--- src/rtl/cam_pkg.sv ---
// Shared types and default sizing for the 9T CAM sequencing controller.
// Holds the controller state enum and default array dimensions.
package cam_pkg;
  localparam int DEF_ROWS     = 16;
  localparam int DEF_WIDTH    = 8;
  localparam int DEF_ADDR_W   = 4;
  localparam int DEF_EVAL_CYC = 2;

  typedef enum logic [2:0] {
    IDLE,
    PRECH,
    EVAL,
    WRITE,
    RESP
  } state_t;
endpackage

--- src/rtl/cam_prio_enc.sv ---
// Combinational priority encoder over the CAM match lines.
// In: match[ROWS]. Out: hit (any), multi (>1), addr (lowest set index).
module cam_prio_enc
  import cam_pkg::*;
#(
  parameter int ROWS   = DEF_ROWS,
  parameter int ADDR_W = DEF_ADDR_W
) (
  input  logic [ROWS-1:0]   match,
  output logic              hit,
  output logic              multi,
  output logic [ADDR_W-1:0] addr
);
  // Scan high to low so the lowest set index wins.
  always_comb begin
    addr = '0;
    for (int i = ROWS - 1; i >= 0; i--) begin
      if (match[i]) addr = ADDR_W'(i);
    end
  end

  assign hit   = |match;
  // Clearing the lowest set bit leaves something only if >1 bits were set.
  assign multi = |(match & (match - ROWS'(1)));
endmodule

--- src/rtl/cam_search_ctrl.sv ---
// Write/search sequencer for a row-organised 9T CAM array.
// Ports: req_* request handshake, dl/dlb/wlwr/pre array drive,
// match array sense, rsp_* response handshake. All outputs registered.
module cam_search_ctrl
  import cam_pkg::*;
#(
  parameter int ROWS     = DEF_ROWS,
  parameter int WIDTH    = DEF_WIDTH,
  parameter int ADDR_W   = DEF_ADDR_W,
  parameter int EVAL_CYC = DEF_EVAL_CYC
) (
  input  logic              clk,
  input  logic              rst,
  input  logic              req_valid,
  output logic              req_ready,
  input  logic              req_wr,
  input  logic [WIDTH-1:0]  req_key,
  input  logic [ADDR_W-1:0] req_addr,
  output logic [WIDTH-1:0]  dl,
  output logic [WIDTH-1:0]  dlb,
  output logic [ROWS-1:0]   wlwr,
  output logic              pre,
  input  logic [ROWS-1:0]   match,
  output logic              rsp_valid,
  input  logic              rsp_ready,
  output logic              rsp_hit,
  output logic              rsp_multi,
  output logic [ADDR_W-1:0] rsp_addr
);
  localparam int CW = $clog2(EVAL_CYC + 1);

  state_t            state, nstate;
  logic [CW-1:0]     cnt;
  logic [WIDTH-1:0]  key_q, key_s;
  logic [ADDR_W-1:0] addr_q, addr_s;
  logic              acc, last_eval, last_wr;
  logic              e_hit, e_multi;
  logic [ADDR_W-1:0] e_addr;

  logic              n_ready, n_pre, n_rvalid;
  logic [WIDTH-1:0]  n_dl, n_dlb;
  logic [ROWS-1:0]   n_wlwr;

  assign acc       = (state == IDLE) && req_valid && req_ready;
  assign last_eval = (cnt == CW'(EVAL_CYC - 1));
  assign last_wr   = (cnt == CW'(1));
  // Outputs are registered from the next state, so on the accept edge
  // the request fields must bypass the latch.
  assign key_s     = (state == IDLE) ? req_key : key_q;
  assign addr_s    = (state == IDLE) ? req_addr : addr_q;

  cam_prio_enc #(
    .ROWS  (ROWS),
    .ADDR_W(ADDR_W)
  ) u_enc (
    .match(match),
    .hit  (e_hit),
    .multi(e_multi),
    .addr (e_addr)
  );

  always_ff @(posedge clk or posedge rst) begin
    if (rst) begin
      state     <= IDLE;
      cnt       <= '0;
      key_q     <= '0;
      addr_q    <= '0;
      req_ready <= 1'b0;
      pre       <= 1'b0;
      dl        <= '0;
      dlb       <= '0;
      wlwr      <= '0;
      rsp_valid <= 1'b0;
      rsp_hit   <= 1'b0;
      rsp_multi <= 1'b0;
      rsp_addr  <= '0;
    end else begin
      state     <= nstate;
      cnt       <= (nstate != state) ? '0 : cnt + CW'(1);
      req_ready <= n_ready;
      pre       <= n_pre;
      dl        <= n_dl;
      dlb       <= n_dlb;
      wlwr      <= n_wlwr;
      rsp_valid <= n_rvalid;
      if (acc) begin
        key_q  <= req_key;
        addr_q <= req_addr;
      end
      if (state == EVAL && last_eval) begin
        rsp_hit   <= e_hit;
        rsp_multi <= e_multi;
        rsp_addr  <= e_addr;
      end
      if (state == WRITE && last_wr) begin
        rsp_hit   <= 1'b0;
        rsp_multi <= 1'b0;
        rsp_addr  <= addr_q;
      end
    end
  end

  always_comb begin
    nstate = state;
    unique case (state)
      IDLE:  if (acc) nstate = req_wr ? WRITE : PRECH;
      PRECH: nstate = EVAL;
      EVAL:  if (last_eval) nstate = RESP;
      WRITE: if (last_wr) nstate = RESP;
      RESP:  if (rsp_ready) nstate = IDLE;
      default: nstate = IDLE;
    endcase
  end

  always_comb begin
    n_ready  = 1'b0;
    n_pre    = 1'b0;
    n_rvalid = 1'b0;
    n_dl     = '0;
    n_dlb    = '0;
    n_wlwr   = '0;
    unique case (nstate)
      IDLE:  n_ready = 1'b1;
      PRECH: n_pre = 1'b1;
      EVAL: begin
        n_dl  = key_s;
        n_dlb = ~key_s;
      end
      WRITE: begin
        n_dl  = key_s;
        n_dlb = ~key_s;
        // Out-of-range rows match no bit, dropping the write.
        for (int i = 0; i < ROWS; i++) begin
          n_wlwr[i] = (addr_s == ADDR_W'(i));
        end
      end
      RESP:  n_rvalid = 1'b1;
      default: n_ready = 1'b0;
    endcase
  end
endmodule
--- config.mk ---
export PLATFORM = asap7
export DESIGN_NAME = cam_search_ctrl
export DESIGN_NICKNAME = d
export VERILOG_FILES = /design/src/rtl/cam_pkg.sv /design/src/rtl/cam_prio_enc.sv /design/src/rtl/cam_search_ctrl.sv
export SDC_FILE = /design/constraint.sdc
export NUM_CORES = 1
export LEC_CHECK = 0
export BUFFER_PORTS_ARGS = -buffer_cell BUFx2_ASAP7_75t_R
export CAP_MARGIN = 20
export CORE_ASPECT_RATIO = 0.6
export CORE_UTILIZATION = 49
export CORNER = WC
export DETAILED_ROUTE_END_ITERATION = 16
export GPL_TIMING_DRIVEN = 1
export PLACE_DENSITY = 0.74
export SLEW_MARGIN = 20
export SYNTH_ARGS = -nofsm -noshare
export SYNTH_HDL_FRONTEND = slang
export SYNTH_SLANG_ARGS = --single-unit
export TNS_END_PERCENT = 30
--- constraint.sdc ---
# times in ps, capacitances in fF
create_clock -name clk -period 1225 [get_ports clk]
set_input_delay 122.5 -clock clk [delete_from_list [all_inputs] [get_ports clk]]
set_output_delay 122.5 -clock clk [all_outputs]
set_load 10 [all_outputs]
Yosys cells after proc, flatten, opt, wreduce, memory -nomap -nowiden
Index checks and enable logic that the tools add are counted.

operators by class
  add/sub/neg operators = 2
  eq/ne operators = 25
  mux-type cells = 36
  bitwise logic cells = 2
  reduce and logical (&&, ||, !) cells = 12

operators with widths
  kind                   number
  $mux 4                 19
  $eq 4x4->1 const B     8
  $reduce_or 16->1       2
  $mux 8                 3
  $and 16x16->16         1
  $eq 4x3->1 const B     4
  $mux 16                1
  $sub 16x1->16 const B  1
  $eq 3x2->1 const B     4
  $pmux 3 s4             1
  $mux 3                 3
  $eq 4x2->1 const B     2
  $not 8->8              1
  $mux 1                 7
  $eq 3x1->1 const B     2
  $eq 3x3->1 const B     2
  $logic_not 3->1        2
  $eq 4x1->1 const B     1
  $logic_and 1x1->1      4
  $logic_not 4->1        1
  $mux 2                 2
  $reduce_or 2->1        2
  $ne 3x3->1             1
  $add 2x1->2 const B    1
  other kinds (2)        2

storage, ports and cells
  register bits after elaboration = 58
  bits of input ports = 33
  output and inout bits = 41
  logic and storage cells = 90

Logic depth before layout (Yosys ltp)
Gate-level depths: netlist of the first run.

  depth after elaboration = 18
  depth in mapped cells = 8
  mapped depth without buffers = 7

Hierarchy
From an unflattened synthesis of the first run, not the netlist that was laid out.

unflattened totals
  cell total of the unflattened synthesis = 305
  area, all modules = 43.463 um^2

modules (own cells, without submodules)
  module           instances  cells an instance  area an instance (um^2)  seq. area each (um^2)
  cam_search_ctrl  1          253                38.447                   21.608
  cam_prio_enc     1          52                 5.016                    0.000

Worst setup path after synthesis of the first run
OpenSTA, ideal clock, no wires.

  path type = input to register
  start point = in match[1]
  end point = reg rsp_multi
  library setup time = 10.6 ps
  arrival = 530.3 ps
  required time = 1214.4 ps
  setup slack = 684.1 ps
  stages on the path = 7
  buffers on the path = 1
  cells stage by stage = OR4x2 -> OR5x1 -> AO221x1 -> OR5x1 -> OR4x1 -> OA211x2 -> BUFx6f

on the way
  cells in the longest elaborated chain, start to end = 5

RTL lines
  element               line                   source
  from (decl)           cam_search_ctrl.sv:23  input logic [ROWS-1:0] match,
  $sub 16x1->16         cam_prio_enc.sv:24     assign multi = |(match & (match - ROWS'(1)));
  $and 16x16->16 (*)    cam_prio_enc.sv:24
  $reduce_or 16->1 (*)  cam_prio_enc.sv:24
  $mux 1 (*)            cam_search_ctrl.sv:90  if (state == EVAL && last_eval) begin
  $mux 1 (*)            cam_search_ctrl.sv:95  if (state == WRITE && last_wr) begin
  to (signal assigned)  cam_search_ctrl.sv:92  rsp_multi <= e_multi;
  to (decl)             cam_search_ctrl.sv:27  output logic rsp_multi,

Mark *: on every way between the ends. The rest lies on a longest branch, timed or not. The select of a mux whose other input is x is not followed.
A chain may end at the register's enable or synchronous reset.

Final worst setup path of the first run
  start point = reg state[0]
  end point = reg key_q[7]

on the way
  cells in the longest elaborated chain, start to end = 3

RTL lines
  element                         line                   source
  from (decl)                     cam_search_ctrl.sv:32  state_t state, nstate;
  from (signal assigned)          cam_search_ctrl.sv:78  state <= nstate;
  $logic_not 3->1                 cam_search_ctrl.sv:44  assign acc = (state == IDLE) && req_valid && req_ready;
  $logic_and 1x1->1 (2 in a row)  cam_search_ctrl.sv:44
  to (signal assigned)            cam_search_ctrl.sv:87  key_q <= req_key;
  to (decl)                       cam_search_ctrl.sv:34  logic [WIDTH-1:0] key_q, key_s;

No other way between the ends.

==> results of run 1 <==
## flip-flops by register name (all words and copies together) (netlist names)
| register | flops |
|---|---|
| dl | 8 |
| state | 2 |
| wlwr | 16 |
| cnt | 2 |
| rsp_addr | 4 |
| rsp_hit | 1 |
| rsp_valid | 1 |
| req_ready | 1 |
| addr_q | 4 |
| dlb | 8 |
| key_q | 8 |
| pre | 1 |
| rsp_multi | 1 |
## final timing paths
path | end | slack [ps] | depth (start not counted)
max | key_q[7] | 633 | 6
min | wlwr[6] | 50 | 2
max reg2reg | key_q[7] | 633 | 6
min reg2reg | rsp_addr[1] | 84 | 1
max in group asynchronous | req_ready | 1035 | 4
min in group clk | key_q[2] | 70 | 2
## final cells by class
type | count | area [um2] | area share, %
Clock buffer | 14 | 1.487 | 2.833
Inverter | 57 | 2.537 | 4.832
Multi-Input combinational cell | 171 | 16.90 | 32.19
Sequential cell | 57 | 21.61 | 41.16
Tap cell | 52 | 1.516 | 2.888
Tie cell | 57 | 2.493 | 4.749
Timing Repair Buffer | 77 | 5.963 | 11.36
## critical path, delay by kind of cell, from the launching register on
family / cells / cell delay, ps
buffers and inverters: 2 / 197
and+or+nand+nor: 3 / 173
DFF: 1 / 133
AOI/OAI and AO/OA: 1 / 54
## power by group through the flow
stage,clock network [uW],logic [uW],registers (uW)
6_report,29.9,131,68.5
5_1_grt,31.9,137,69.4
4_1_cts,30.2,131,68.5
3_5_place_dp,0,131,69.4
3_3_place_gp,0,130,69.1
2_1_floorplan,0,115,66.7
## through the flow
step                      util [%]  power [uW]  hold slack (ps)  cell area, um2  std cells
final                        62.95       229.5            50.44           52.50        485
after global routing         62.95       237.8            46.91           52.50        485
after CTS                    62.36       230.0            68.39           52.01        483
after floorplan                  -       182.0            80.28           44.38        353
after detailed placement     60.58       200.1            83.71           50.52        469
after global placement       60.58       198.8            83.37           50.52        469
## Yosys cell counts
cell type and number:
DFFASRHQNx1 57, INVx1 56, NAND2x1 30, OA21x2 28, NOR2x1 26, AND2x2 13
OR3x1 12, BUFx2 10, AO21x1 9, OR2x2 7, AND3x1 6, AOI21x1 5
OA211x2 5, AO221x1 4, OAI21x1 4, OR4x1 4, MAJx2 3, AND4x1 2
OR4x2 2, OR5x1 2, AND5x1 1, AO222x2 1, AOI211x1 1, AOI22x1 1
BUFx6f 1, INVx2 1, NAND3x1 1, NOR3x1 1, OA22x2 1, OR3x2 1
TIEHIx1 1, XOR2x2 1
## routing by layer
metal | vias to the layer above | track usage [%] | routed length (um)
M3 | 217 | 13.11 | 339
M5 | 0 | 3.567 | 43
M4 | 55 | 3.897 | 101
M7 | - | 0 | 0
M6 | 0 | 0 | 0
M1 | 1159 | - | -
M2 | 1580 | 18.48 | 303
## cell families after synthesis
| family | after synthesis | synth area share, % |
|---|---|---|
| and+or+nand+nor | 108 | 23.47 |
| DFF | 57 | 51.53 |
| adders and majority gates | 3 | 0.9388 |
| xor gates and xnor gates | 1 | 0.3825 |
| AOI/OAI and AO/OA | 59 | 15.51 |
| other | 1 | 0.1043 |
| buffers and inverters | 68 | 8.067 |
==> results_dict.tcl, run 1 <==
set metrics [dict create \
    areaGrowthSynthToFinish_pct 25.21 \
    worst_path_largest_cell_delay_ps 133 \
    viasPerCell 6.208 \
    vias 3011 \
    layout_commonest_cell "BUFx2" \
    tns_ps 0 \
    drcViolationCount 0 \
    p_int_uw 122.8 \
    pwr-share-comb_pct 57.1 \
    report.final.slew_viol_count 0 \
    postCtsSetupBuffers 0 \
    drt-total-wl_um 788 \
    netlist_top_cells_area "DFFASRHQNx1 52%, OA21x2 6.8%, NAND2x1 6.3%, INVx1 5.8%, NOR2x1 5.4%" \
    h-tree-depth 3 \
    p_clk_share_pct 13.0 \
    grt_pass1_vias 2741 \
    drive_above_1_share_pct 35.80 \
    cts_root_buffer "BUFx4" \
    cts_tree "built" \
    antenna_cells 0 \
    seq_power_share_pct 29.8 \
    synth.distinct_cells 32 \
    postCtsResizedCells 0 \
    setup_viol 0 \
    yosysTopAreaCell "DFFASRHQNx1" \
    fp.dieW_um 13.94 \
    avgSynthCellArea_um2 0.1412 \
    clock-sinks 57 \
    switchingPower_uw 106.2 \
    grt-ovfl-total 0 \
    worstPathRequired_ps 1282 \
    die_h_um 9.165 \
    fill_cells 461 \
    io_buffers 73 \
    p_leak_uw 0.4837 \
    initial_core_util_pct 50.28 \
    clk_latency_ps 87 \
    cts_buffer_depth 2 \
    tightest_slew_ps 176.1 \
    first_pass_iters 4 \
    row_count 26 \
    synthCells 297 \
    hold_viol 0 \
    vdd_ir_drop_max_uv 1048 \
    sw_frac_of_total_pct 46.29 \
    worstPathArrival_ps 650 \
    gp_congestion 0.5631 \
    powerDensity_nw_per_um2 4371 \
    layout.nets 463 \
    rsz0062_at_grt "no" \
    crit_start "state[0]" \
    cts_hold_buf 0 \
    ant_nets 0 \
    ios 74 \
    grt_usage_pct 7.843 \
    critPathCaptureType "register" \
    skew_ps 4.495 \
    relSlewSlack_pct 44.96 \
    synth_warnings 1 \
    hp-class "in -> async" \
    synth_seq_cells 57 \
    startpoint_type "register" \
    ys_seq_area_share_pct 51.53 \
    crit_slowest_cell "DFFASRHQNx1" \
    r2r-start "state[0]" \
    grt_max_degree 58 \
    core-area_um2 83.40 \
    dieArea_um2 127.8 \
    critPathMaxFanout 27 \
    period_needed_ps 592.4 \
    dpl.hpwl_um 605 \
    synth_top_area_share_pct 51.53 \
    fin_crit_sh_pct 48.36 \
    wire_per_inst_um 1.625 \
    final_cell_mix "78 x BUFx2, 57 x DFFASRHQNx1, 57 x TIEHIx1" \
    numCtsBuffers 9 \
    grt_pass1_wl_um 1271 \
    path_clk_slew_ps 26 \
    dp_slack_ps 637.8 \
    syn_area_um2 41.93 \
    fmax_ghz 1.688 \
    crit_top_cell "BUFx2" \
    cp_cell_sequence "AND2x2 -> NAND2x1 -> BUFx2 -> OR3x1 -> BUFx2 -> OA21x2" \
    drtIter0Drc 85 \
    status "finished, final reports clean" \
    max_cap_violations 0 \
    worst_slack_ps 632.6 \
    worstSetupPathType "reg -> reg" \
]
Note: power is estimated with default switching activity, not from simulation.
==> inputs of run 2 (changes only) <==
--- a/config.mk
+++ b/config.mk
@@ -5,6 +5,7 @@
 export SDC_FILE = /design/constraint.sdc
 export NUM_CORES = 1
 export LEC_CHECK = 0
+export ABC_AREA = 1
 export BUFFER_PORTS_ARGS = -buffer_cell BUFx2_ASAP7_75t_R
 export CAP_MARGIN = 20
 export CORE_ASPECT_RATIO = 0.6
==> constraint.sdc (replaced) <==
# times in ps, capacitances in fF
create_clock -name clk -period 570 [get_ports clk]
set_input_delay 57 -clock clk [delete_from_list [all_inputs] [get_ports clk]]
set_output_delay 57 -clock clk [all_outputs]
set_load 10 [all_outputs]
==> run 2 against run 1 <==
Against the previous run: largest cell class unchanged; sequential power up 110%; first-iteration DRC count down 21%; cell area up 5.2%; cell count up 9.3%; non-clock buffer count up 16; critical endpoint is now dl[4]; sequential cell count unchanged; hold slack worse by 39 ps; total power up 120%; sequential share of layout area down 2.0 points; global-route usage up 0.16 points.
==> results_dict.tcl, run 2 <==
set metrics [dict create \
    status "finished, final reports clean" \
    startpoint_type "register" \
    ios 74 \
    grt_pass1_wl_um 1320 \
    clock-sinks 57 \
    async_flop_share_pct 100.0 \
    pwr-share-comb_pct 57.3 \
    final_cell_mix "90 x BUFx2, 81 x INVx1, 57 x DFFASRHQNx1, 57 x TIEHIx1, 46 x NOR2x1" \
    crit_start "rsp_valid" \
    synth_most_common_cell "INVx1" \
    synth_top_area_share_pct 50.15 \
    rsz0062_at_grt "no" \
    min_path_cells 4 \
    antenna_cells 0 \
    synth_commonest_cells "82 x INVx1, 57 x DFFASRHQNx1, 46 x NOR2x1, 28 x AO21x1, 16 x OA21x2" \
    synth_seq_cells 57 \
    drcViolationCount 0 \
    drtIter0Drc 67 \
    grt_pass1_vias 2926 \
    fmax_ghz 2.157 \
    largest_register_ffs 16 \
    row_count 26 \
    wl_m2_um 315 \
    worstPathArrival_ps 523 \
    worstSetupPathType "reg -> reg" \
    yosys.area_share.adder_pct 0.6091 \
    ys_seq_area_share_pct 50.15 \
    layout.nets 506 \
    worst_path_largest_cell_delay_ps 129 \
    p_int_uw 262.2 \
    synth.distinct_cells 32 \
    synth_comb_area_leader "simple AND/OR/NAND/NOR gates" \
    gp_congestion 0.5714 \
    skew_ps 5.450 \
    wl_m4_um 93 \
    core-area_um2 84.53 \
    regMostFlops "wlwr" \
    synthCells 321 \
    cp_cell_sequence "AND3x2 -> AND3x1 -> AO22x2 -> OA21x2 -> INVx8 -> NOR2x1" \
    relSlewSlack_pct 61.02 \
    cts_root_buffer "BUFx4" \
    hold_viol 0 \
    p_clk_share_pct 14.6 \
    final_cell_count_no_fill 530 \
    grt_usage_pct 8.004 \
    critPathCaptureType "register" \
    drive_above_1_share_pct 33.26 \
    hp-class "in -> reg" \
    syn_area_um2 43.08 \
    tightest_slew_ps 124.7 \
    worstPathRequired_ps 630 \
    report.final.slew_viol_count 0 \
    period_needed_ps 463.6 \
    fin_crit_sh_pct 81.33 \
    powerDensity_nw_per_um2 9066 \
    layout_commonest_cell "BUFx2" \
    p_leak_uw 0.5205 \
    grt-ovfl-total 0 \
    vias 3046 \
    hold_start "match[2]" \
    first_pass_iters 3 \
    max_cap_violations 0 \
    dieArea_um2 130.7 \
    synth_compound_gate_area_share_pct 16.24 \
    critPathMaxFanout 10 \
    synth-xor-area-share_pct 0.3723 \
    areaGrowthSynthToFinish_pct 28.19 \
    place_area_um2 51.76 \
    tns_ps 0 \
    avgSynthCellArea_um2 0.1342 \
    fp.dieW_um 14.11 \
    io_buffers 73 \
    wl_m3_um 356 \
    cts_buffer_depth 2 \
    setup_viol 0 \
    fill_cells 506 \
    worst_slack_ps 106.4 \
    final_area_um2 55.23 \
    seq_power_share_pct 28.1 \
    crit_slowest_cell "DFFASRHQNx1" \
    cts_tree "built" \
    initial_core_util_pct 50.97 \
    numCtsBuffers 9 \
    r2r_cells 6 \
    wire_per_inst_um 1.526 \
    r2r-start "rsp_valid" \
    ant_nets 0 \
    synthFlopType "DFFASRHQNx1" \
    synth_warnings 1 \
    die_h_um 9.263 \
    clk_latency_ps 89 \
    drt-total-wl_um 809 \
    dpl.hpwl_um 640.1 \
    path_clk_slew_ps 31 \
    place_inst 497 \
    switchingPower_uw 238.0 \
    sw_frac_of_total_pct 47.53 \
    grt_max_degree 58 \
    viasPerCell 5.747 \
    vdd_ir_drop_max_uv 2613 \
    h-tree-depth 3 \
    yosysTopAreaCell "DFFASRHQNx1" \
    dp_slack_ps 111.6 \
    netlist_top_cells_area "DFFASRHQNx1 50%, NOR2x1 9.3%, INVx1 8.3%, AO21x1 5.7%, OA21x2 3.8%" \
    postCtsSetupBuffers 0 \
    yosys.area_share.simple_pct 21.56 \
    worst_hold_slack_ps 11.20 \
]
[run 2: per-stage QoR]
stage | utilization [%] | total power [uW]
4_1_cts | 64.33 | 501.4
3_5_place_dp | 61.23 | 427.9
5_1_grt | 65.33 | 519.0
2_1_floorplan | - | 394.1
3_3_place_gp | 61.23 | 424.4
6_report | 65.33 | 500.7
[run 2: worst paths after layout]
path	endpoint	slack [ps]
min in group asynchronous	key_q[0]	20
hold reg to reg	rsp_multi	101
setup / recovery	dl[4]	106
hold / removal	rsp_addr[0]	11
max in group asynchronous	rsp_valid	436
setup reg to reg	dl[4]	106
[run 2: routing by layer]
metal,global-route usage [%],share of wire (%),up-vias
M1,-,-,1223
M2,18.61,39,1586
M3,13.92,44,187
M4,3.964,11,50
M5,3.257,5.3,0
M6,0,0,0
M7,0,0,-
[run 2: final cells by class]
cell class / instances / area, um2 / share of cell area, %
clock buffers: 11 / 1.298 / 2.350
clock inverters: 5 / 0.4520 / 0.8184
inverters: 85 / 3.893 / 7.049
multi-input cells: 170 / 16.71 / 30.25
flip-flops and latches: 57 / 21.61 / 39.12
well taps: 52 / 1.516 / 2.746
tie cells: 57 / 2.493 / 4.514
repair buffers: 93 / 7.261 / 13.15
[run 2: cell families after synthesis]
group | after synthesis
other | 1
buffers and inverters | 93
AOI/OAI and AO/OA | 67
adders and majority gates | 2
DFF | 57
xor gates and xnor gates | 1
and+or+nand+nor | 100
[run 2: power by group through the flow]
stage | Sequential [uW] | Clock, uW | Combinational, uW
CTS | 140 | 74.0 | 287
floorplan | 138 | 0 | 256
detailed placement | 142 | 0 | 286
global route | 142 | 77.5 | 299
global placement | 142 | 0 | 282
finish | 141 | 73.3 | 287
[run 2: repair_timing]
action / CTS / global route
hold buffers: 12 / 2
endpoints found under the hold margin: 12 / 16
resized for setup: 0 / 0
[run 2: critical path, delay by kind of cell, from the launching register on]
| kind | cells | cell delay (ps) |
|---|---|---|
| DFF | 1 | 129 |
| AOI/OAI and AO/OA | 2 | 122 |
| and+or+nand+nor | 3 | 147 |
| buffers and inverters | 1 | 33 |
==> inputs of run 3 (changes only) <==
==> constraint.sdc (replaced) <==
# times in ps, capacitances in fF
create_clock -name clk -period 470 [get_ports clk]
set_input_delay 47 -clock clk [delete_from_list [all_inputs] [get_ports clk]]
set_output_delay 47 -clock clk [all_outputs]
set_load 10 [all_outputs]
==> run 3 against run 2 <==
Against the previous run: die area is the same; critical path depth grew 1; core utilization grew 0.33 points; combinational power grew 24%; clock-buffer cell count grew 1; sequential power grew 20%; cell count grew 0.57%.
==> results_dict.tcl, run 3 (synthesized netlist as in run 2, its figures left out) <==
set metrics [dict create \
    worst_slack_ps 30.02 \
    largest_register_ffs 16 \
    crit_top_cell "INVx1" \
    grt_pass1_vias 2944 \
    worstPathRequired_ps 530 \
    crit_slowest_cell "DFFASRHQNx1" \
    dieArea_um2 130.7 \
    first_pass_iters 3 \
    min_path_cells 3 \
    ios 74 \
    row_count 26 \
    hold_start "req_wr" \
    areaGrowthSynthToFinish_pct 28.83 \
    regToRegSetupSlack_ps 30 \
    layout_commonest_cell "BUFx2" \
    place_inst 501 \
    max_cap_violations 0 \
    report.final.slew_viol_count 0 \
    fin_crit_sh_pct 93.61 \
    vias 3101 \
    grt_pass1_wl_um 1308 \
    initial_core_util_pct 50.97 \
    path_clk_slew_ps 30 \
    wl_m2_um 304 \
    grt_max_degree 58 \
    vdd_ir_drop_max_uv 3112 \
    layout.nets 510 \
    numCtsBuffers 9 \
    cts_tree "built" \
    r2r-start "state[1]" \
    regMostFlops "wlwr" \
    period_needed_ps 440.0 \
    drt-total-wl_um 802 \
    viasPerCell 5.818 \
    ant_nets 0 \
    fp.dieW_um 14.11 \
    relSlewSlack_pct 64.79 \
    hp-class "in -> reg" \
    antenna_cells 0 \
    critPathMaxFanout 10 \
    wl_m3_um 346 \
    worstSetupPathType "reg -> reg" \
    setup_viol 0 \
    wire_per_inst_um 1.505 \
    startpoint_type "register" \
    die_h_um 9.263 \
    drcViolationCount 0 \
    drtIter0Drc 90 \
    wl_m4_um 107 \
    worst-path-buf-inv 3 \
    tns_ps 0 \
    worst_path_largest_cell_delay_ps 109 \
    total_power_uw 614.1 \
    hold_viol 0 \
    gp_congestion 0.5646 \
    clock-sinks 57 \
    p_leak_uw 0.5252 \
    rsz0062_at_grt "no" \
    tightest_slew_ps 112.7 \
    status "finished, final reports clean" \
    whs_endpoint "pre" \
    powerDensity_nw_per_um2 11060 \
    core-area_um2 84.53 \
    cts_buffer_depth 2 \
    critPathCaptureType "register" \
    critPathTopFamily "flip-flops" \
    dp_slack_ps 35.93 \
    r2r_end "req_ready" \
    worstPathArrival_ps 500 \
    grt-ovfl-total 0 \
    r2r_cells 7 \
    cts_root_buffer "BUFx4" \
    h-tree-depth 3 \
    final_cell_count_no_fill 533 \
    io_buffers 73 \
    grt_usage_pct 7.836 \
    cp_cell_sequence "INVx1 -> AND3x1 -> INVx1 -> AO22x2 -> OA21x2 -> INVx8 -> AND3x2" \
    final_cell_mix "95 x BUFx2, 81 x INVx1, 57 x DFFASRHQNx1, 57 x TIEHIx1, 46 x NOR2x1" \
    drive_above_1_share_pct 33.68 \
    dpl.hpwl_um 636.9 \
    clk_latency_ps 88 \
    fmax_ghz 2.273 \
    skew_ps 4.983 \
]
## run 3: changes by cell type in the layout (fill, tap and decap cells not counted), sizes merged
cell	change
INV	-2
BUF	+5
## run 3: where the power goes
group | switching [uW] | internal [uW] | leakage [uW]
registers | 19.9 | 148 | 0.119
clock network | 41.0 | 50.0 | 0.0315
logic | 225 | 129 | 0.374
## run 3: per-layer routing
metal  vias up  part of all wire, %  track usage, %
M4          49                   13           3.411
M2        1618                   38           18.60
M3         204                   43           13.35
M5           0                  5.4           3.644
M7           -                    0               0
M6           0                    0               0
M1        1230                    -               -
## run 3: area by class of cell
| class | count | area (um2) |
|---|---|---|
| clock inverter | 3 | 0.2479 |
| inverter | 85 | 3.893 |
| timing repair buffer | 97 | 7.509 |
| tie | 57 | 2.493 |
| multi-input combinational | 170 | 16.71 |
| tap | 52 | 1.516 |
| sequential | 57 | 21.61 |
| clock buffer | 12 | 1.531 |
| fill | 461 | 29.03 |
## run 3: worst max-delay path by stage
| stage | from | to | slack (ps) | depth (start not counted) |
|---|---|---|---|---|
| floorplan | req_ready | dl[0] | 28 | 8 |
| global placement | state[1] | req_ready | 43 | 7 |
| detailed placement | rsp_valid | dl[4] | 36 | 6 |
| CTS | state[1] | req_ready | 32 | 7 |
| global route | state[1] | req_ready | 14 | 7 |
| finish | state[1] | req_ready | 30 | 7 |
## run 3: tightest hold or removal path: cells and delay by family
kind                   cells  cell delay [ps]
buffers and inverters      1               19
and+or+nand+nor            1               17
AOI/OAI and AO/OA          1               34
## run 3: what timing repair did
item / 4_1_cts / 5_1_grt
endpoints found under the hold margin: 12 / 11
resized for setup: 0 / 0
hold buffers: 12 / 3
setup buffers: 0 / 0
## run 3: through the flow
| stage | hold slack (ps) | utilization (%) | instance area [um2] |
|---|---|---|---|
| after floorplan | 57.59 | - | 45.53 |
| after global placement | 85.31 | 61.57 | 52.05 |
| after detailed placement | 86.48 | 61.57 | 52.05 |
| after CTS | 0.02777 | 64.71 | 54.70 |
| after global routing | 1.130 | 65.66 | 55.51 |
| final | 4.107 | 65.66 | 55.51 |
